This run uses the ASAP7 PDK with modified .lib files. The gates' delay, capacitance and power values were changed, so the results differ from those of the original ASAP7. The other PDK files (.lef, .gds, wire RC) are unchanged.

[config.mk]
export PLATFORM = asap7
export DESIGN_NAME = alu_mult_sequencer_flat
export DESIGN_NICKNAME = d
export VERILOG_FILES = /design/src/rtl/alu_mult_sequencer_if.sv /design/src/rtl/alu_mult_sequencer.sv /design/src/flat_wrapper.sv
export SDC_FILE = /design/constraint.sdc
export NUM_CORES = 1
export LEC_CHECK = 0
export BUFFER_PORTS_ARGS = -buffer_cell BUFx2_ASAP7_75t_R
export CAP_MARGIN = 10
export CORE_UTILIZATION = 35
export CORNER = WC
export DETAILED_ROUTE_END_ITERATION = 12
export HOLD_SLACK_MARGIN = 8.0
export PLACE_DENSITY = 0.58
export SLEW_MARGIN = 25
export SYNTH_ARGS = -nofsm -noshare
export SYNTH_HDL_FRONTEND = slang
export SYNTH_SLANG_ARGS = --single-unit
export WC_NLDM_LIB_FILES = /design/modified/asap7sc7p5t_AO_RVT_SS_nldm_211120.lib /design/modified/asap7sc7p5t_INVBUF_RVT_SS_nldm_220122.lib /design/modified/asap7sc7p5t_OA_RVT_SS_nldm_211120.lib /design/modified/asap7sc7p5t_SIMPLE_RVT_SS_nldm_211120.lib /design/modified/asap7sc7p5t_SEQ_RVT_SS_nldm_220123.lib
[constraint.sdc]
# times in ps, capacitances in fF
create_clock -name clk -period 2440 [get_ports clk]
set_input_delay 244 -clock clk [delete_from_list [all_inputs] [get_ports clk]]
set_output_delay 244 -clock clk [all_outputs]
set_load 5 [all_outputs]
[src/rtl/alu_mult_sequencer_if.sv]
// alu_mult_sequencer_if
//   Groups the request/response handshake of the multiplier and the
//   operand/opSel/result bus it shares with the execute-stage ALU.
//   Ports (seen from the sequencer, modport slave):
//     in : start, multiplicand, multiplier, aluResult, aluZero
//     out: busy, done, product, aluOperand1, aluOperand2, aluOpSel
//   modport master is the mirror image (requester plus ALU side).
interface alu_mult_sequencer_if #(
  parameter int data_width = 32,
  parameter int sel_width  = 4
);
  logic                  start;
  logic [data_width-1:0] multiplicand;
  logic [data_width-1:0] multiplier;
  logic                  busy;
  logic                  done;
  logic [data_width-1:0] product;
  logic [data_width-1:0] aluOperand1;
  logic [data_width-1:0] aluOperand2;
  logic [sel_width-1:0]  aluOpSel;
  logic [data_width-1:0] aluResult;
  logic                  aluZero;

  modport slave (
    input  start, multiplicand, multiplier, aluResult, aluZero,
    output busy, done, product, aluOperand1, aluOperand2, aluOpSel
  );

  modport master (
    output start, multiplicand, multiplier, aluResult, aluZero,
    input  busy, done, product, aluOperand1, aluOperand2, aluOpSel
  );
endinterface

[src/rtl/alu_mult_sequencer.sv]
// alu_mult_sequencer
//   Shift-and-add unsigned multiplier that owns no arithmetic of its own:
//   every add and shift is issued to the shared ALU and the result is
//   captured on the following rising edge. Returns (A*B) mod 2^data_width.
//   Ports:
//     clk    : rising-edge clock
//     reset  : asynchronous, active-high; forces IDLE and clears product
//     mul_if : alu_mult_sequencer_if.slave (request/response + ALU bus)
module alu_mult_sequencer #(
  parameter int data_width = 32,
  parameter int sel_width  = 4
) (
  input  logic                  clk,
  input  logic                  reset,
  alu_mult_sequencer_if.slave   mul_if
);

  localparam logic [2:0] S_IDLE = 3'd0;
  localparam logic [2:0] S_ADD  = 3'd1;
  localparam logic [2:0] S_SHL  = 3'd2;
  localparam logic [2:0] S_SHR  = 3'd3;
  localparam logic [2:0] S_FIN  = 3'd4;

  localparam logic [sel_width-1:0] OP_ADD = sel_width'(4'b0000);
  localparam logic [sel_width-1:0] OP_SLL = sel_width'(4'b0111);
  localparam logic [sel_width-1:0] OP_SRL = sel_width'(4'b1000);

  localparam logic [data_width-1:0] ONE = {{(data_width-1){1'b0}}, 1'b1};

  logic [2:0]            r_state;
  logic [2:0]            w_state_next;
  logic [data_width-1:0] r_m;        // multiplicand, shifted left each bit
  logic [data_width-1:0] r_q;        // multiplier bits not yet consumed
  logic [data_width-1:0] r_acc;      // partial product
  logic [data_width-1:0] r_product;
  logic [data_width-1:0] w_op1;
  logic [data_width-1:0] w_op2;
  logic [sel_width-1:0]  w_sel;

  // ALU drive: quiet (0 + 0) whenever no operation is in flight.
  always_comb begin
    w_op1 = '0;
    w_op2 = '0;
    w_sel = OP_ADD;
    case (r_state)
      S_ADD: begin
        w_op1 = r_acc;
        w_op2 = r_m;
        w_sel = OP_ADD;
      end
      S_SHL: begin
        w_op1 = r_m;
        w_op2 = ONE;
        w_sel = OP_SLL;
      end
      S_SHR: begin
        w_op1 = r_q;
        w_op2 = ONE;
        w_sel = OP_SRL;
      end
      default: ;
    endcase
  end

  // After shifting Q right, the ALU's zero flag says no multiplier bits
  // remain, and result bit 0 decides whether the next step adds.
  always_comb begin
    w_state_next = r_state;
    case (r_state)
      S_IDLE: begin
        if (mul_if.start) begin
          if (mul_if.multiplier == '0)
            w_state_next = S_FIN;
          else if (mul_if.multiplier[0])
            w_state_next = S_ADD;
          else
            w_state_next = S_SHL;
        end
      end
      S_ADD: w_state_next = S_SHL;
      S_SHL: w_state_next = S_SHR;
      S_SHR: begin
        if (mul_if.aluZero)
          w_state_next = S_FIN;
        else if (mul_if.aluResult[0])
          w_state_next = S_ADD;
        else
          w_state_next = S_SHL;
      end
      S_FIN:   w_state_next = S_IDLE;
      default: w_state_next = S_IDLE;
    endcase
  end

  always_ff @(posedge clk or posedge reset) begin
    if (reset) begin
      r_state   <= S_IDLE;
      r_m       <= '0;
      r_q       <= '0;
      r_acc     <= '0;
      r_product <= '0;
    end else begin
      r_state <= w_state_next;
      case (r_state)
        S_IDLE: begin
          if (mul_if.start) begin
            r_m   <= mul_if.multiplicand;
            r_q   <= mul_if.multiplier;
            r_acc <= '0;
            // A zero multiplier skips straight to FIN with a zero product.
            if (mul_if.multiplier == '0)
              r_product <= '0;
          end
        end
        S_ADD: r_acc <= mul_if.aluResult;
        S_SHL: r_m   <= mul_if.aluResult;
        S_SHR: begin
          r_q <= mul_if.aluResult;
          if (mul_if.aluZero)
            r_product <= r_acc;
        end
        default: ;
      endcase
    end
  end

  assign mul_if.busy        = (r_state != S_IDLE);
  assign mul_if.done        = (r_state == S_FIN);
  assign mul_if.product     = r_product;
  assign mul_if.aluOperand1 = w_op1;
  assign mul_if.aluOperand2 = w_op2;
  assign mul_if.aluOpSel    = w_sel;

endmodule

[src/flat_wrapper.sv]
// flat-port wrapper written by rule: the top's interface ports become plain ports
module alu_mult_sequencer_flat 
#(
  parameter int data_width = 32,
  parameter int sel_width  = 4
)
  (clk, reset, mul_if_start, mul_if_multiplicand, mul_if_multiplier, mul_if_aluResult, mul_if_aluZero, mul_if_busy, mul_if_done, mul_if_product, mul_if_aluOperand1, mul_if_aluOperand2, mul_if_aluOpSel);
  alu_mult_sequencer_if #(.data_width(data_width), .sel_width(sel_width)) mul_if_i ();
  input  logic clk;
  input  logic reset;
  input wire logic [$bits(mul_if_i.start)-1:0] mul_if_start;
  input wire logic [$bits(mul_if_i.multiplicand)-1:0] mul_if_multiplicand;
  input wire logic [$bits(mul_if_i.multiplier)-1:0] mul_if_multiplier;
  input wire logic [$bits(mul_if_i.aluResult)-1:0] mul_if_aluResult;
  input wire logic [$bits(mul_if_i.aluZero)-1:0] mul_if_aluZero;
  output wire logic [$bits(mul_if_i.busy)-1:0] mul_if_busy;
  output wire logic [$bits(mul_if_i.done)-1:0] mul_if_done;
  output wire logic [$bits(mul_if_i.product)-1:0] mul_if_product;
  output wire logic [$bits(mul_if_i.aluOperand1)-1:0] mul_if_aluOperand1;
  output wire logic [$bits(mul_if_i.aluOperand2)-1:0] mul_if_aluOperand2;
  output wire logic [$bits(mul_if_i.aluOpSel)-1:0] mul_if_aluOpSel;
  assign mul_if_i.start = mul_if_start;
  assign mul_if_i.multiplicand = mul_if_multiplicand;
  assign mul_if_i.multiplier = mul_if_multiplier;
  assign mul_if_i.aluResult = mul_if_aluResult;
  assign mul_if_i.aluZero = mul_if_aluZero;
  assign mul_if_busy = mul_if_i.busy;
  assign mul_if_done = mul_if_i.done;
  assign mul_if_product = mul_if_i.product;
  assign mul_if_aluOperand1 = mul_if_i.aluOperand1;
  assign mul_if_aluOperand2 = mul_if_i.aluOperand2;
  assign mul_if_aluOpSel = mul_if_i.aluOpSel;
  alu_mult_sequencer #(.data_width(data_width), .sel_width(sel_width)) u_core (.clk(clk), .reset(reset), .mul_if(mul_if_i));
endmodule
[asap7_excerpts/config.mk]
# Excerpt of asap7/config.mk
# The design's config.mk overrides what is set with ?=.
export DONT_USE_CELLS          = *x1p*_ASAP7* *xp*_ASAP7*
export DONT_USE_CELLS          += SDF* ICG*
export IO_PLACER_H             ?= M4
export IO_PLACER_V             ?= M5
export PLACE_DENSITY ?= 0.60
export MIN_ROUTING_LAYER       ?= M2
export MIN_CLK_ROUTING_LAYER   ?= M4
export MAX_ROUTING_LAYER       ?= M7
[asap7_excerpts/tech.lef]
# Excerpt of asap7/lef/asap7_tech_1x_201209.lef
LAYER M2
  TYPE ROUTING ;
  DIRECTION HORIZONTAL ;
  WIDTH 0.018 ;
  PITCH 0.045 0.036 ;
END M2
LAYER M3
  TYPE ROUTING ;
  DIRECTION VERTICAL ;
  PITCH 0.036 ;
  WIDTH 0.018 ;
END M3
LAYER M4
  TYPE ROUTING ;
  DIRECTION HORIZONTAL ;
  PITCH 0.048 ;
  WIDTH 0.024 ;
END M4
LAYER M5
  TYPE ROUTING ;
  DIRECTION VERTICAL ;
  PITCH 0.048 ;
  WIDTH 0.024 ;
END M5
LAYER M6
  TYPE ROUTING ;
  DIRECTION HORIZONTAL ;
  PITCH 0.064 ;
  WIDTH 0.032 ;
END M6
LAYER M7
  TYPE ROUTING ;
  DIRECTION VERTICAL ;
  PITCH 0.064 ;
  WIDTH 0.032 ;
  TYPE ROUTING ;
  DIRECTION VERTICAL ;
END M7
# Excerpt of asap7/lef/asap7sc7p5t_28_R_1x_220121a.lef
SITE asap7sc7p5t
  CLASS CORE ;
  SIZE 0.054 BY 0.270 ;
END asap7sc7p5t
[asap7_excerpts/setRC.tcl]
# Excerpt of asap7/setRC.tcl
# Resistance in kohm and capacitance in fF, per um of wire. Final timing uses extracted values instead.
set_layer_rc -layer M2 -resistance 4.62311E-02 -capacitance 1.84542E-01
set_layer_rc -layer M3 -resistance 3.63251E-02 -capacitance 1.53955E-01
set_layer_rc -layer M4 -resistance 2.03083E-02 -capacitance 1.89434E-01
set_layer_rc -layer M5 -resistance 1.93005E-02 -capacitance 1.71593E-01
set_layer_rc -layer M6 -resistance 1.18619E-02 -capacitance 1.76146E-01
set_layer_rc -layer M7 -resistance 1.25311E-02 -capacitance 1.47030E-01
set_wire_rc -signal -resistance 3.23151E-02 -capacitance 1.73323E-01
set_wire_rc -clock -resistance 5.13971E-02 -capacitance 1.44549E-01
[asap7_excerpts/modified/cells.lib]
/* Modified .lib (not the original ASAP7 values) */
/* Excerpt of the modified library that the flow read. It holds, for a selection of cell families,
   the type with the most total area after synthesis (run 1). Some cells of the worst setup path
   after layout (run 1) are included. Delay tables are given for some arcs of that path, cut to the
   rows and columns near its slews and loads. Where several tables fit an arc's edges, the slowest
   sets its delay; tables that set no delay on this path are left out. The other tables are samples,
   cut to their first index points. Units and nominal conditions, the same in each file, are given
   once. Everything else is left out. */
/* /design/modified/asap7sc7p5t_AO_RVT_SS_nldm_211120.lib (modified) */
library (asap7sc7p5t_AO_RVT_SS_nldm_211120) {
  delay_model : table_lookup;
  capacitive_load_unit (1,ff);
  leakage_power_unit : "1pW";
  time_unit : "1ps";
  voltage_unit : "1V";
  nom_voltage : 0.63;
  lu_table_template (delay_template_7x7_x1) {
    variable_1 : input_net_transition;
    variable_2 : total_output_net_capacitance;
  }
  power_lut_template (power_template_7x7_x1) {
    variable_1 : input_transition_time;
    variable_2 : total_output_net_capacitance;
  }
  cell (AO21x1_ASAP7_75t_R) {
    area : 0.08748;
    leakage_power () {
      value : 1547.7;
    }
    pin (Y) {
      direction : output;
      function : "(A1 * A2) + (B)";
      max_capacitance : 46.08;
      timing () {
        related_pin : "A1";
        timing_sense : positive_unate;
        timing_type : combinational;
        cell_rise (delay_template_7x7_x1) {
          index_1 ("5, 10, 20");
          index_2 ("0.72, 1.44, 2.88");
          values ( \
            "21.0961, 25.5853, 33.856", \
            "22.1757, 26.6675, 34.937", \
            "24.2637, 28.7262, 36.9984" \
          );
        }
      }
      internal_power () {
        related_pin : "B";
        when : "(!A1 * !A2)";
        rise_power (power_template_7x7_x1) {
          index_1 ("5, 10, 20");
          index_2 ("0.72, 1.44");
          values ( \
            "0.0817417, 0.0844232", \
            "0.0793739, 0.0821592", \
            "0.0750205, 0.0774849" \
          );
        }
      }
    }
    pin (A1) {
      direction : input;
      capacitance : 0.596827;
      rise_capacitance : 0.596827;
      fall_capacitance : 0.58819;
    }
    pin (A2) {
      direction : input;
      capacitance : 0.612772;
      rise_capacitance : 0.612496;
      fall_capacitance : 0.612772;
    }
    pin (B) {
      direction : input;
      capacitance : 0.613804;
      rise_capacitance : 0.609396;
      fall_capacitance : 0.613804;
    }
  }
}
/* /design/modified/asap7sc7p5t_INVBUF_RVT_SS_nldm_220122.lib (modified) */
library (asap7sc7p5t_INVBUF_RVT_SS_nldm_211120) {
  lu_table_template (delay_template_7x7_x1) {
    variable_1 : input_net_transition;
    variable_2 : total_output_net_capacitance;
  }
  cell (BUFx2_ASAP7_75t_R) {
    area : 0.0729;
    leakage_power () {
      value : 1603.02;
    }
    pin (Y) {
      direction : output;
      function : "A";
      max_capacitance : 92.16;
      timing () {
        related_pin : "A";
        timing_sense : positive_unate;
        timing_type : combinational;
        cell_fall (delay_template_7x7_x1) {
          index_1 ("5, 10, 20, 40");
          index_2 ("2.88, 5.76, 11.52");
          values ( \
            "40.4216, 50.2961, 68.3732", \
            "42.468, 52.3565, 70.452", \
            "47.0087, 56.884, 75.0115", \
            "55.8069, 65.6429, 83.5824" \
          );
        }
      }
    }
    pin (A) {
      direction : input;
      capacitance : 0.59767;
      rise_capacitance : 0.59767;
      fall_capacitance : 0.597522;
    }
  }
  cell (INVx1_ASAP7_75t_R) {
    area : 0.04374;
    leakage_power () {
      value : 544.512;
    }
    pin (Y) {
      direction : output;
      function : "!A";
      max_capacitance : 46.08;
    }
    pin (A) {
      direction : input;
      capacitance : 0.682944;
      rise_capacitance : 0.682944;
      fall_capacitance : 0.682172;
    }
  }
  cell (INVx3_ASAP7_75t_R) {
    area : 0.0729;
    pin (Y) {
      direction : output;
      function : "!A";
      max_capacitance : 92.16;
      timing () {
        related_pin : "A";
        timing_sense : negative_unate;
        timing_type : combinational;
        cell_fall (delay_template_7x7_x1) {
          index_1 ("40, 80, 160");
          index_2 ("1.44, 2.88");
          values ( \
            "20.0487, 26.1534", \
            "26.7898, 35.2302", \
            "35.9769, 47.745" \
          );
        }
      }
    }
    pin (A) {
      direction : input;
      capacitance : 1.93776;
      rise_capacitance : 1.93776;
      fall_capacitance : 1.93496;
    }
  }
}
/* /design/modified/asap7sc7p5t_OA_RVT_SS_nldm_211120.lib (modified) */
library (asap7sc7p5t_OA_RVT_SS_nldm_211120) {
  lu_table_template (delay_template_7x7_x1) {
    variable_1 : input_net_transition;
    variable_2 : total_output_net_capacitance;
  }
  cell (OAI22x1_ASAP7_75t_R) {
    area : 0.1458;
    leakage_power () {
      value : 1228.66;
    }
    pin (Y) {
      direction : output;
      function : "(!A1 * !A2) + (!B1 * !B2)";
      max_capacitance : 46.08;
      timing () {
        related_pin : "A2";
        timing_sense : negative_unate;
        timing_type : combinational;
        when : "(!A1 * B1 * !B2)";
        cell_fall (delay_template_7x7_x1) {
          index_1 ("40, 80, 160");
          index_2 ("0.72, 1.44");
          values ( \
            "17.0602, 20.3234", \
            "22.4003, 26.9", \
            "29.4648, 35.489" \
          );
        }
      }
    }
    pin (A1) {
      direction : input;
      capacitance : 1.49929;
      rise_capacitance : 1.48732;
      fall_capacitance : 1.49929;
    }
    pin (A2) {
      direction : input;
      capacitance : 1.70968;
      rise_capacitance : 1.70968;
      fall_capacitance : 1.70663;
    }
    pin (B1) {
      direction : input;
      capacitance : 1.36826;
      rise_capacitance : 1.36826;
      fall_capacitance : 1.36445;
    }
    pin (B2) {
      direction : input;
      capacitance : 1.57847;
      rise_capacitance : 1.57847;
      fall_capacitance : 1.56169;
    }
  }
}
/* /design/modified/asap7sc7p5t_SIMPLE_RVT_SS_nldm_211120.lib (modified) */
library (asap7sc7p5t_SIMPLE_RVT_SS_nldm_211120) {
  lu_table_template (delay_template_7x7_x1) {
    variable_1 : input_net_transition;
    variable_2 : total_output_net_capacitance;
  }
  power_lut_template (power_template_7x7_x1) {
    variable_1 : input_transition_time;
    variable_2 : total_output_net_capacitance;
  }
  cell (AND2x2_ASAP7_75t_R) {
    area : 0.08748;
    leakage_power () {
      value : 1038.89;
    }
    pin (Y) {
      direction : output;
      function : "(A * B)";
      max_capacitance : 92.16;
      timing () {
        related_pin : "B";
        timing_sense : positive_unate;
        timing_type : combinational;
        cell_fall (delay_template_7x7_x1) {
          index_1 ("20, 40");
          index_2 ("1.44, 2.88");
          values ( \
            "30.0007, 34.1844", \
            "36.4097, 40.5168" \
          );
        }
      }
    }
    pin (A) {
      direction : input;
      capacitance : 0.675719;
      rise_capacitance : 0.675719;
      fall_capacitance : 0.660103;
    }
    pin (B) {
      direction : input;
      capacitance : 0.740486;
      rise_capacitance : 0.739731;
      fall_capacitance : 0.740486;
    }
  }
  cell (NAND2x1_ASAP7_75t_R) {
    area : 0.08748;
    leakage_power () {
      value : 989.303;
    }
    pin (Y) {
      direction : output;
      function : "(!A) + (!B)";
      max_capacitance : 46.08;
      timing () {
        related_pin : "B";
        timing_sense : negative_unate;
        timing_type : combinational;
        cell_rise (delay_template_7x7_x1) {
          index_1 ("20, 40, 80");
          index_2 ("1.44, 2.88");
          values ( \
            "25.4445, 36.3283", \
            "33.502, 44.7136", \
            "44.8159, 59.9931" \
          );
        }
      }
      internal_power () {
        related_pin : "B";
        rise_power (power_template_7x7_x1) {
          index_1 ("5, 10, 20");
          index_2 ("0.72, 1.44");
          values ( \
            "0.232251, 0.239516", \
            "0.222712, 0.231809", \
            "0.215305, 0.220212" \
          );
        }
      }
    }
    pin (A) {
      direction : input;
      capacitance : 1.15612;
      rise_capacitance : 1.15612;
      fall_capacitance : 1.11552;
    }
    pin (B) {
      direction : input;
      capacitance : 1.15556;
      rise_capacitance : 1.15544;
      fall_capacitance : 1.15556;
    }
  }
  cell (NOR2x1_ASAP7_75t_R) {
    area : 0.08748;
    leakage_power () {
      value : 1230.8;
    }
    pin (Y) {
      direction : output;
      function : "(!A * !B)";
      max_capacitance : 46.08;
      timing () {
        related_pin : "A";
        timing_sense : negative_unate;
        timing_type : combinational;
        cell_rise (delay_template_7x7_x1) {
          index_1 ("5, 10");
          index_2 ("0.72, 1.44");
          values ( \
            "12.2713, 16.3634", \
            "13.7076, 17.83" \
          );
        }
      }
    }
    pin (A) {
      direction : input;
      capacitance : 0.968411;
      rise_capacitance : 0.940485;
      fall_capacitance : 0.968411;
    }
    pin (B) {
      direction : input;
      capacitance : 0.984324;
      rise_capacitance : 0.984324;
      fall_capacitance : 0.982549;
    }
  }
  cell (OR3x1_ASAP7_75t_R) {
    area : 0.08748;
    leakage_power () {
      value : 1057.53;
    }
    pin (Y) {
      direction : output;
      function : "(A) + (B) + (C)";
      max_capacitance : 46.08;
      timing () {
        related_pin : "A";
        timing_sense : positive_unate;
        timing_type : combinational;
        cell_rise (delay_template_7x7_x1) {
          index_1 ("5, 10, 20");
          index_2 ("0.72, 1.44, 2.88");
          values ( \
            "27.3361, 34.2613, 47.5315", \
            "29.8143, 36.7736, 50.1063", \
            "34.7565, 41.6788, 54.86" \
          );
        }
      }
    }
    pin (A) {
      direction : input;
      capacitance : 0.812785;
      rise_capacitance : 0.812785;
      fall_capacitance : 0.81169;
    }
    pin (B) {
      direction : input;
      capacitance : 0.756136;
      rise_capacitance : 0.746377;
      fall_capacitance : 0.756136;
    }
    pin (C) {
      direction : input;
      capacitance : 0.756908;
      rise_capacitance : 0.743685;
      fall_capacitance : 0.756908;
    }
  }
  cell (TIEHIx1_ASAP7_75t_R) {
    area : 0.04374;
    leakage_power () {
      value : 0.857675;
    }
    pin (H) {
      direction : output;
      function : "1";
    }
  }
}
/* /design/modified/asap7sc7p5t_SEQ_RVT_SS_nldm_220123.lib (modified) */
library (asap7sc7p5t_SEQ_RVT_SS_nldm_220123) {
  lu_table_template (delay_template_7x7) {
    variable_1 : input_net_transition;
    variable_2 : total_output_net_capacitance;
  }
  power_lut_template (passive_power_template_7x1) {
    variable_1 : input_transition_time;
  }
  cell (DFFASRHQNx1_ASAP7_75t_R) {
    area : 0.37908;
    leakage_power () {
      value : 2242.46;
    }
    pin (QN) {
      direction : output;
      function : "IQN";
      max_capacitance : 46.08;
      timing () {
        related_pin : "CLK";
        timing_sense : non_unate;
        timing_type : rising_edge;
        cell_rise (delay_template_7x7) {
          index_1 ("20, 40");
          index_2 ("2.88, 5.76");
          values ( \
            "125.178, 152.401", \
            "133.619, 160.852" \
          );
        }
      }
    }
    pin (CLK) {
      direction : input;
      capacitance : 0.559837;
      rise_capacitance : 0.559837;
      fall_capacitance : 0.559081;
      internal_power () {
        when : "(!D * !RESETN * !SETN * !QN)";
        rise_power (passive_power_template_7x1) {
          index_1 ("5, 10, 20");
          values ( \
            "0.284439, 0.282333, 0.278996" \
          );
        }
      }
    }
    pin (D) {
      direction : input;
      capacitance : 0.680876;
      rise_capacitance : 0.680876;
      fall_capacitance : 0.672984;
    }
    pin (RESETN) {
      direction : input;
      capacitance : 0.908192;
      rise_capacitance : 0.908192;
      fall_capacitance : 0.904375;
    }
    pin (SETN) {
      direction : input;
      capacitance : 1.32407;
      rise_capacitance : 1.32407;
      fall_capacitance : 1.32341;
    }
    ff (IQN,IQNN) {
      clear : "!SETN";
      clocked_on : "CLK";
      next_state : "!D";
      preset : "!RESETN";
    }
  }
}
The following results are with the modified .lib, not the original.
### The excerpt's cells in the synthesized netlist (run 1)

Instances and area
* DFFASRHQNx1: count 131, area of all instances 49.659 µm²
* NAND2x1: count 69, area of all instances 6.036 µm²
* AO21x1: count 66, area of all instances 5.774 µm²
* AND2x2: count 64, area of all instances 5.599 µm²
* OAI22x1: count 32, area of all instances 4.666 µm²
* INVx1: count 102, area of all instances 4.461 µm²
* BUFx2: count 56, area of all instances 4.082 µm²
* NOR2x1: count 35, area of all instances 3.062 µm²
* OR3x1: count 33, area of all instances 2.887 µm²
* TIEHIx1: count 1, area of all instances 0.044 µm²
* types not in the excerpt (20): count 233, area of all instances 26.375 µm²
* all cells: count 822, area of all instances 112.645 µm²

### Cell delays on the worst setup path of the routed design (run 1)

With extracted wires. A load is pins plus wire; the timer also models wire resistance, so a delay can differ from the table's value at that load.

* path type: reg-to-output
* launch clock arrival: 170.4 ps

Arcs
* DFFASRHQNx1: arc CLK to QN, edge in and out rise to rise, wire delay to the input 0.0 ps, input transition 32.6 ps, fanout 3, load 3.31 fF, arc delay 134.5 ps
* BUFx2: arc A to Y, edge in and out rise to rise, wire delay to the input 0.1 ps, input transition 84.0 ps, fanout 5, load 5.49 fF, arc delay 76.8 ps
* BUFx6f: arc A to Y, edge in and out rise to rise, wire delay to the input 1.3 ps, input transition 59.4 ps, fanout 11, load 10.66 fF, arc delay 56.9 ps
* BUFx6f: arc A to Y, edge in and out rise to rise, wire delay to the input 4.2 ps, input transition 44.9 ps, fanout 11, load 10.65 fF, arc delay 53.3 ps
* INVx3: arc A to Y, edge in and out rise to fall, wire delay to the input 1.0 ps, input transition 41.9 ps, fanout 2, load 2.20 fF, arc delay 23.6 ps
* BUFx6f: arc A to Y, edge in and out fall to fall, wire delay to the input 0.2 ps, input transition 24.2 ps, fanout 17, load 14.66 fF, arc delay 50.5 ps
* BUFx8: arc A to Y, edge in and out fall to fall, wire delay to the input 0.8 ps, input transition 43.5 ps, fanout 17, load 14.26 fF, arc delay 71.3 ps
* NAND2x1: arc B to Y, edge in and out fall to rise, wire delay to the input 3.9 ps, input transition 44.7 ps, fanout 2, load 2.80 fF, arc delay 45.7 ps
* BUFx3: arc A to Y, edge in and out rise to rise, wire delay to the input 0.2 ps, input transition 63.6 ps, fanout 4, load 5.48 fF, arc delay 61.6 ps
* BUFx5: arc A to Y, edge in and out rise to rise, wire delay to the input 0.7 ps, input transition 42.5 ps, fanout 8, load 15.80 fF, arc delay 72.6 ps
* BUFx10: arc A to Y, edge in and out rise to rise, wire delay to the input 0.6 ps, input transition 72.7 ps, fanout 8, load 16.71 fF, arc delay 70.9 ps
* BUFx12f: arc A to Y, edge in and out rise to rise, wire delay to the input 6.9 ps, input transition 51.4 ps, fanout 12, load 23.62 fF, arc delay 52.6 ps
* OAI22x1: arc A2 to Y, edge in and out rise to fall, wire delay to the input 13.7 ps, input transition 65.0 ps, fanout 1, load 0.98 fF, arc delay 21.8 ps
* AND2x2: arc B to Y, edge in and out fall to fall, wire delay to the input 0.1 ps, input transition 29.2 ps, fanout 1, load 0.65 fF, arc delay 30.7 ps
* BUFx2: arc A to Y, edge in and out fall to fall, wire delay to the input 0.0 ps, input transition 10.6 ps, fanout 1, load 5.21 fF, arc delay 50.4 ps

* arrival time: 1078.3 ps
* required time: 2196.0 ps
* path slack: 1117.7 ps

The following results are with the modified .lib, not the original.
==> flow_summary.toml, run 1 <==
[worst_setup_path]
worst-path-buf-inv = 11
max_stage_delay_ps = 134
critPathLaunchType = "flip-flop"
cp_max_fo = 17
crit_type = "reg -> out"
crit_path_cell_trace = "BUFx2, BUFx6f, BUFx6f, INVx3, BUFx6f, BUFx8, NAND2x1, BUFx3, BUFx5, BUFx10, BUFx12f, OAI22x1, AND2x2, BUFx2"
cp.required_ps = 2196
crit_slowest_cell = "DFFASRHQNx1"
cpMostUsedCell = "BUFx6f"
cp.arrival_ps = 1078
end_kind = "primary output"
critPathTopFamily = "buffers and inverters"

[clocking]
htree_levels = 4
clkTransAtPathRegs_ps = 35
cts_buffers = 17
clkLatencyLatePin_ps = 173
cts_resized = 0
tritoncts = "built"
cts_hold_buf = 0
cts.sinks = 131
postCtsSetupBuffers = 0
clockBufferDepth = 2
clk_root_buffer_cell = "BUFx4"

[floorplanning]
die_h_um = 19.9
die-area_um2 = 398
core_area_um2 = 319
io_pins = 202
initial_core_util = 0.354
num_rows = 66
die_x_um = 19.9

[logic_synthesis]
yosysWarningCount = 1
synth.cell_area_um2 = 113
ys_ff_latch = 131
netlist-cell-type-count = 30
ys_seq_area_frac = 0.441
synthesis.instances = 822
syn_area_per_cell_um2 = 0.137

[final_layout]
fin_nets = 1249
area_growth_pct = 28.7
final_area_um2 = 145
postLayoutCoreUtil = 0.455
diodes = 0
final_layout_size_suffix_gt1_frac = 0.363

[sta]
fin_worst_skew_ps = 11.9
hold_viol = 0
fin_crit_sh = 0.542
setup-tns-final_ps = 0
setup_viol = 0
tightest_slew_ps = 231
fmax_ghz = 0.756
rsz0062_at_grt = "false"
maxSlewHeadroom = 0.278
min_period_ps = 1322
slew_viol_final = 0

[place]
dp_hpwl_um = 2170
portBuffers = 201
placed_area_um2 = 133
gp_congestion = 0.545

[detailed_routing]
routed_via_density = 6.97
wl_um = 3040
drt_iter0_drc = 198
firstDrtPassIters = 4
num_vias = 9018
antenna_left = 0
drc = 0
wl_per_cell_um = 2.35

[min_path]
hp-class = "reg -> reg"

[grt]
grt_max_degree = 66
grt_overflow = 0
grt_pass1_vias = 8086
grt_pass1_wl_um = 4510
grt_usage = 0.0925

[power_and_ir_drop]
peakVddDrop_v = 0.000964
powerDensity_nw_per_um2 = 3660
leakagePower_nw = 1120

[job]
drv_cap = 0

[run_status]
status = "finished, final reports clean"
## cell usage in the layout, fill, tap and decap left out, types with 4 or more instances in the layout
master	Yosys	final
BUFx12f	3	5
OA211x2	32	32
OR4x1	5	5
OR5x1	4	4
DFFASRHQNx1	131	131
BUFx10	1	20
INVx6	0	4
OAI21x1	34	34
AO22x1	32	32
AND2x2	64	64
BUFx3	7	4
NOR2x1	35	35
OA21x2	33	33
OR3x1	33	33
NAND2x1	69	69
INVx1	102	100
BUFx5	1	5
OAI22x1	32	32
INVx3	0	6
BUFx6f	3	14
AO21x1	66	63
TIEHIx1	1	131
BUFx2	56	211
AND3x1	35	35
AOI21x1	35	35
BUFx24	0	6
## power by group
part	internal, mW	switching, mW
logic	0.144	0.152
clock network	0.0708	0.0273
registers	0.109	0.0266
total	0.323	0.206
## final cells by class
| cell class | instances | area, µm² |
|---|---|---|
| Clock inverter | 9 | 0.860 |
| Tap cell | 132 | 3.85 |
| Timing Repair Buffer | 251 | 22.3 |
| Fill cell | 1720 | 174 |
| Multi-Input combinational cell | 514 | 52.0 |
| Tie cell | 131 | 5.73 |
| Sequential cell | 131 | 49.7 |
| Inverter | 103 | 4.58 |
| Clock buffer | 23 | 5.99 |
## metrics by stage
stage          hold WS [ps]  power (mW)  std cells  setup slack [ps]
3_5_place_dp            101       0.414       1239              1258
4_1_cts                99.7       0.511       1271              1059
3_3_place_gp            100       0.409       1231              1271
5_1_grt                94.3       0.545       1294              1093
2_1_floorplan          97.7       0.367        952              1081
6_report               99.8       0.531       1294              1118
## kinds of logic (layout without fill, tap and decap cells)
kind of cell           count (synthesis)  in the layout  share of synthesized area
flip-flops                           131            131                      0.441
buffers and inverters                176            386                     0.0975
other                                  1            131                   0.000388
AND/OR/NAND/NOR                      249            249                      0.196
AO/OA/AOI/OAI                        265            265                      0.265
## registers in the layout, indices dropped and copies added (netlist names)
name and count:
u_core.mul_if.product 32, u_core.r_q 32, u_core.r_m 32, u_core.r_acc 32, u_core.r_state 3
## worst paths after layout
| path | slack (ps) | cells past startpoint | to | from |
|---|---|---|---|---|
| setup / recovery | 1118 | 14 | mul_if_aluOperand1[1] | u_core.r_state[1] |
| hold / removal | 100 | 1 | u_core.mul_if.product[6] | u_core.mul_if.product[6] |
| setup reg to reg | 1633 | 9 | u_core.r_m[28] | u_core.r_state[0] |
| hold reg to reg | 100 | 1 | u_core.mul_if.product[6] | u_core.mul_if.product[6] |
| max in group asynchronous | 1831 | 6 | u_core.r_m[21] | reset |
| min in group asynchronous | 116 | 2 | u_core.r_m[6] | reset |
## worst reg2reg max path: stages, from the launching register on
cell         delay, ps
DFFASRHQNx1        134
BUFx6f              72
BUFx12f             57
NAND2x1             41
NOR2x1              44
BUFx5              143
BUFx2              161
NAND2x1             43
OA211x2             51
AOI21x1             17
## synth_stat cells (all sizes together)
cell       number  area (µm²)
NAND2          69        6.04
OAI22          32        4.67
NOR2           36        3.21
OR5             4       0.467
OR4             5       0.510
AOI21          35        4.08
AO32            1       0.117
INV           103        4.52
AND2           64        5.60
TIEHI           1      0.0437
DFFASRHQN     131        49.7
OA211          32        3.73
AO22           32        4.20
OR2             2       0.175
OR3            33        2.89
AO21           66        5.77
AND3           35        3.06
AND4            1       0.117
BUF            73        6.46
OAI21          34        3.97
OA21           33        3.37
## routing by layer
metal	up-vias	wire length, µm	GRT usage
M6	0	0	0
M1	3278	-	-
M7	-	0	0
M5	0	145	0.0286
M2	5044	1200	0.220
M4	131	305	0.0293
M3	565	1390	0.177
Note: power is estimated with default switching activity, not from simulation.
==> run 2, diff against run 1 <==
- ABC_AREA: default -> 1
- PLACE_DENSITY: 0.58 -> 0.6
- clock period: 2440 -> 1150 ps (I/O delays scaled with it)
The following results are with the modified .lib, not the original.
==> flow_summary.toml, run 2 <==
[worst_setup_path]
r2r_slack_ps = 377
critPathLaunchType = "flip-flop"
r2r_start = "u_core.r_state[1]"
r2r_cells = 7
startpoint = "u_core.r_state[1]"
cp.arrival_ps = 863
crit_type = "reg -> out"
r2r_end = "u_core.mul_if.product[20]"
crit_end = "mul_if_aluOperand1[27]"
end_kind = "primary output"
cp_max_fo = 38
cp.required_ps = 1035

[logic_synthesis]
synth-main-ff-cell = "DFFASRHQNx1"
synthesis.instances = 908
async_reset_ff_frac = 1.00
yosysMostFrequentCell = "INVx1"
ys_seq_area_frac = 0.415
synth_xor_area_frac = 0
synth_area_leader_cell = "DFFASRHQNx1"
synth_comb_area_leader = "compound AO/OA/AOI/OAI gates"
yosys-top-cells-count = "164 x INVx1, 131 x DFFASRHQNx1, 120 x NOR2x1"
yosysWarningCount = 1
synth.top_cell.area_share = 0.415
synth.cell_area_um2 = 120
ys_ff_latch = 131
synth_compound_area_frac = 0.240
synthSimpleGateAreaFrac = 0.231
synth_area_leaders = "DFFASRHQNx1 41%, NOR2x1 8.8%, INVx1 6.0%"
netlist-cell-type-count = 26
synthAdderAreaFrac = 0
syn_area_per_cell_um2 = 0.132

[clocking]
clkLatencyLatePin_ps = 176
cts_buffers = 17
htree_levels = 4
tritoncts = "built"
clkTransAtPathRegs_ps = 38
cts.sinks = 131
clk_root_buffer_cell = "BUFx4"
clockBufferDepth = 2
cts_resized = 0

[final_layout]
mostFrequentLayoutCell = "BUFx2"
fin_nets = 1449
diodes = 0
fillers = 1757
final_layout_size_suffix_gt1_frac = 0.349
final_area_um2 = 159
area_growth_pct = 32.7
final_cell_mix = "337 x BUFx2, 163 x INVx1, 131 x DFFASRHQNx1, 131 x TIEHIx1, 120 x NOR2x1"

[floorplanning]
initial_core_util = 0.353
die-area_um2 = 420
core_area_um2 = 339
num_rows = 68
die_h_um = 20.5
die_x_um = 20.5
io_pins = 202

[detailed_routing]
firstDrtPassIters = 4
antenna_left = 0
drt_iter0_drc = 317
num_vias = 9930
drc = 0
routed_via_density = 6.63
wl_um = 3260
wl_per_cell_um = 2.18

[sta]
hold_viol = 0
fmax_ghz = 1.02
min_period_ps = 978
slew_viol_final = 0
maxSlewHeadroom = 0.262
setup-tns-final_ps = 0
fin_worst_skew_ps = 12.6
fin_crit_sh = 0.850
worst_hold_slack_ps = 22.4
rsz0062_at_grt = "false"
setup_viol = 0
tightest_slew_ps = 236

[grt]
grt_overflow = 0
grt_pass1_wl_um = 4900
grt_usage = 0.0941
grt_max_degree = 77
grt_pass1_vias = 8940

[power_and_ir_drop]
powerDensity_nw_per_um2 = 6730
peakVddDrop_v = 0.00176
p_total_mw = 1.07
leakagePower_nw = 1210

[place]
portBuffers = 201
dp_hpwl_um = 2320
gp_congestion = 0.594
placed_area_um2 = 141

[job]
drv_cap = 0

[run_status]
status = "finished, final reports clean"

[min_path]
min_from = "mul_if_multiplier[12]"
hp-class = "in -> reg"
## run 2: changes by cell type in the layout (fill, tap and decap cells not counted), sizes merged, moves of 33 or more
cell,delta
BUF,+112
INV,+65
NOR2,+84
OR3,-33
## run 2: worst max-delay path, cell delays in order, from the launching register on
cell	delay [ps]
DFFASRHQNx1	148
BUFx3	122
NAND2x1	72
NOR2x1	31
BUFx2	68
BUFx6f	57
BUFx6f	52
AO22x1	39
AO21x1	30
BUFx2	55
## run 2: report_power, final
group / internal [mW] / switching [mW]
Clock: 0.121 / 0.0574
Sequential: 0.250 / 0.0175
Combinational: 0.270 / 0.353
Total: 0.641 / 0.428
## run 2: worst min path at each step
| stage | depth (start not counted) | slack [ps] | end |
|---|---|---|---|
| after floorplan | 2 | 117 | u_core.r_q[10] |
| after global placement | 2 | 121 | u_core.r_q[12] |
| after detailed placement | 2 | 121 | u_core.r_q[18] |
| after CTS | 3 | 9 | u_core.r_acc[20] |
| after global routing | 5 | 16 | u_core.r_q[12] |
| final | 5 | 22 | u_core.r_q[12] |
## run 2: routing by layer
layer  routed length [µm]  GRT usage  share of wire
M2                   1300      0.233           0.40
M3                   1480      0.174           0.45
M4                    317     0.0253          0.097
M5                    163     0.0312          0.050
M6                      0          0              0
M7                      0          0              0
## run 2: kinds of logic (layout without fill, tap and decap cells)
kind of cell,count (synthesis),count (layout)
simple gates,287,287
compound gates,249,249
other cells,1,131
buf+inv,240,564
flops,131,131
## run 2: repair_timing
item | in CTS | in global routing
hold buffers | 127 | 5
endpoints found under the hold margin | 153 | 14
setup buffers | 0 | 0
endpoints found under the setup margin | 0 | 0
## run 2: final cells by class
cell class | count | area, µm² | area share
Clock inverter | 11 | 1.24 | 0.00779
Tap cell | 136 | 3.97 | 0.0249
Timing Repair Buffer | 365 | 29.7 | 0.187
Sequential cell | 131 | 49.7 | 0.312
Multi-Input combinational cell | 536 | 56.4 | 0.355
Inverter | 167 | 7.48 | 0.0470
Clock buffer | 21 | 4.80 | 0.0302
Tie cell | 131 | 5.73 | 0.0360
## run 2: per-stage QoR
step	instances	worst slack, ps	utilization
final	1498	172	0.469
after global routing	1498	152	0.469
after CTS	1484	189	0.461
after detailed placement	1325	386	0.416
after floorplan	1038	494	-
after global placement	1317	372	0.411
==> run 3, diff against run 2 <==
--- a/constraint.sdc
+++ b/constraint.sdc
@@ -4,2 +4,2 @@
 set_output_delay 115 -clock clk [all_outputs]
-set_load 5 [all_outputs]
+set_load 2 [all_outputs]
The following results are with the modified .lib, not the original.
==> flow_summary.toml, run 3 (same netlist as run 2, synthesis figures left out) <==
[worst_setup_path]
cp_max_fo = 56
end_kind = "primary output"
critPathLaunchType = "flip-flop"
cp.arrival_ps = 930
crit_type = "reg -> out"
cp.required_ps = 1035

[final_layout]
postLayoutCoreUtil = 0.468
diodes = 0
fin_nets = 1441
area_growth_pct = 32.5
final_cell_mix = "338 x BUFx2, 163 x INVx1, 131 x DFFASRHQNx1, 131 x TIEHIx1, 120 x NOR2x1"
final_layout_size_suffix_gt1_frac = 0.345
mostFrequentLayoutCell = "BUFx2"
final_area_um2 = 159

[grt]
top_usage_layer = "M2"
grt_usage = 0.0905
gr-usage-m3 = 0.171
grt_max_degree = 86
grt_pass1_vias = 8930
use_m2 = 0.223
grt_pass1_wl_um = 4740
m4_usage = 0.0235
grt_overflow = 0

[floorplanning]
die_h_um = 20.5
io_pins = 202
initial_core_util = 0.353
num_rows = 68
core_area_um2 = 339
die-area_um2 = 420
die_x_um = 20.5

[power_and_ir_drop]
p_total_mw = 1.04
powerDensity_nw_per_um2 = 6520
leakagePower_nw = 1190
peakVddDrop_v = 0.00162

[sta]
setup-tns-final_ps = 0
fin_worst_skew_ps = 13.7
fmax_ghz = 0.957
min_period_ps = 1045
slew_viol_final = 0
worst_hold_slack_ps = 14.8
tightest_slew_ps = 246
fin_crit_sh = 0.909
rsz0062_at_grt = "false"
setup_viol = 0
hold_viol = 0
maxSlewHeadroom = 0.232

[run_status]
status = "finished, final reports clean"

[clocking]
tritoncts = "built"
clkTransAtPathRegs_ps = 35
clk_root_buffer_cell = "BUFx4"
cts_resized = 0
clkLatencyLatePin_ps = 175
cts.sinks = 131
clockBufferDepth = 2
cts_buffers = 17
htree_levels = 4

[detailed_routing]
wl_um = 3170
firstDrtPassIters = 4
drc = 0
routed_via_density = 6.61
drt_iter0_drc = 298
wl_per_cell_um = 2.13
num_vias = 9845
antenna_left = 0

[place]
portBuffers = 201
dp_hpwl_um = 2240
gp_congestion = 0.602
placed_area_um2 = 139

[job]
drv_cap = 0

[min_path]
hp-class = "in -> async"
[run 3: cell count changes in the layout (fill, tap and decap cells not counted), sizes merged]
cell	previous run	this run
BUF	386	381
CKINVDC	1	2
INV	177	173
[run 3: critical path, stage by stage (launching register included)]
cell and delay [ps]:
DFFASRHQNx1 200, BUFx2 112, BUFx6f 61, NAND2x1 26, NOR2x1 58, BUFx5 125, AO22x1 59, AO21x1 25
BUFx2 43
[run 3: path summary, 6_finish.rpt]
path,depth (start not counted),start,slack [ps],endpoint
min reg2reg,2,u_core.r_q[18],122,u_core.r_q[18]
min,3,reset,15,u_core.r_q[26]
min in group clk,5,mul_if_aluResult[0],23,u_core.r_state[1]
max,8,u_core.r_state[1],105,mul_if_aluOperand1[28]
max reg2reg,7,u_core.r_state[1],348,u_core.mul_if.product[23]
max in group asynchronous,6,reset,805,u_core.r_acc[2]
[run 3: metrics by stage]
| step | std cells | setup slack, ps |
|---|---|---|
| after global placement | 1316 | 281 |
| after detailed placement | 1316 | 269 |
| after global routing | 1490 | 81.0 |
| after floorplan | 1038 | 494 |
| after CTS | 1472 | 91.1 |
| final | 1490 | 105 |
[run 3: layer usage]
layer	vias to the layer above	part of all wire	routed length (µm)
M5	2	0.046	146
M6	2	0	0
M1	3711	-	-
M3	656	0.46	1460
M2	5318	0.41	1290
M4	156	0.086	272
M7	-	0.0013	4
[run 3: report_power, final]
part / switching [mW] / leakage (nW) / total [mW] / internal [mW]
sequential: 0.0186 / 175 / 0.269 / 0.250
clock: 0.0573 / 120 / 0.208 / 0.151
combinational: 0.299 / 897 / 0.558 / 0.258
total: 0.375 / 1190 / 1.04 / 0.659
[run 3: area by class of cell]
| cell class | count | area [µm²] |
|---|---|---|
| clock buffers | 24 | 6.07 |
| flip-flops and latches | 131 | 49.7 |
| tie cells | 131 | 5.73 |
| inverters | 167 | 7.48 |
| multi-input cells | 536 | 56.4 |
| clock inverters | 8 | 1.18 |
| well taps | 136 | 3.97 |
| fillers | 1804 | 180 |
| repair buffers | 357 | 28.2 |
[run 3: what timing repair did]
item,in CTS,in global routing
hold buffers,124,6
setup buffers,0,0
hold endpoints to repair,144,6
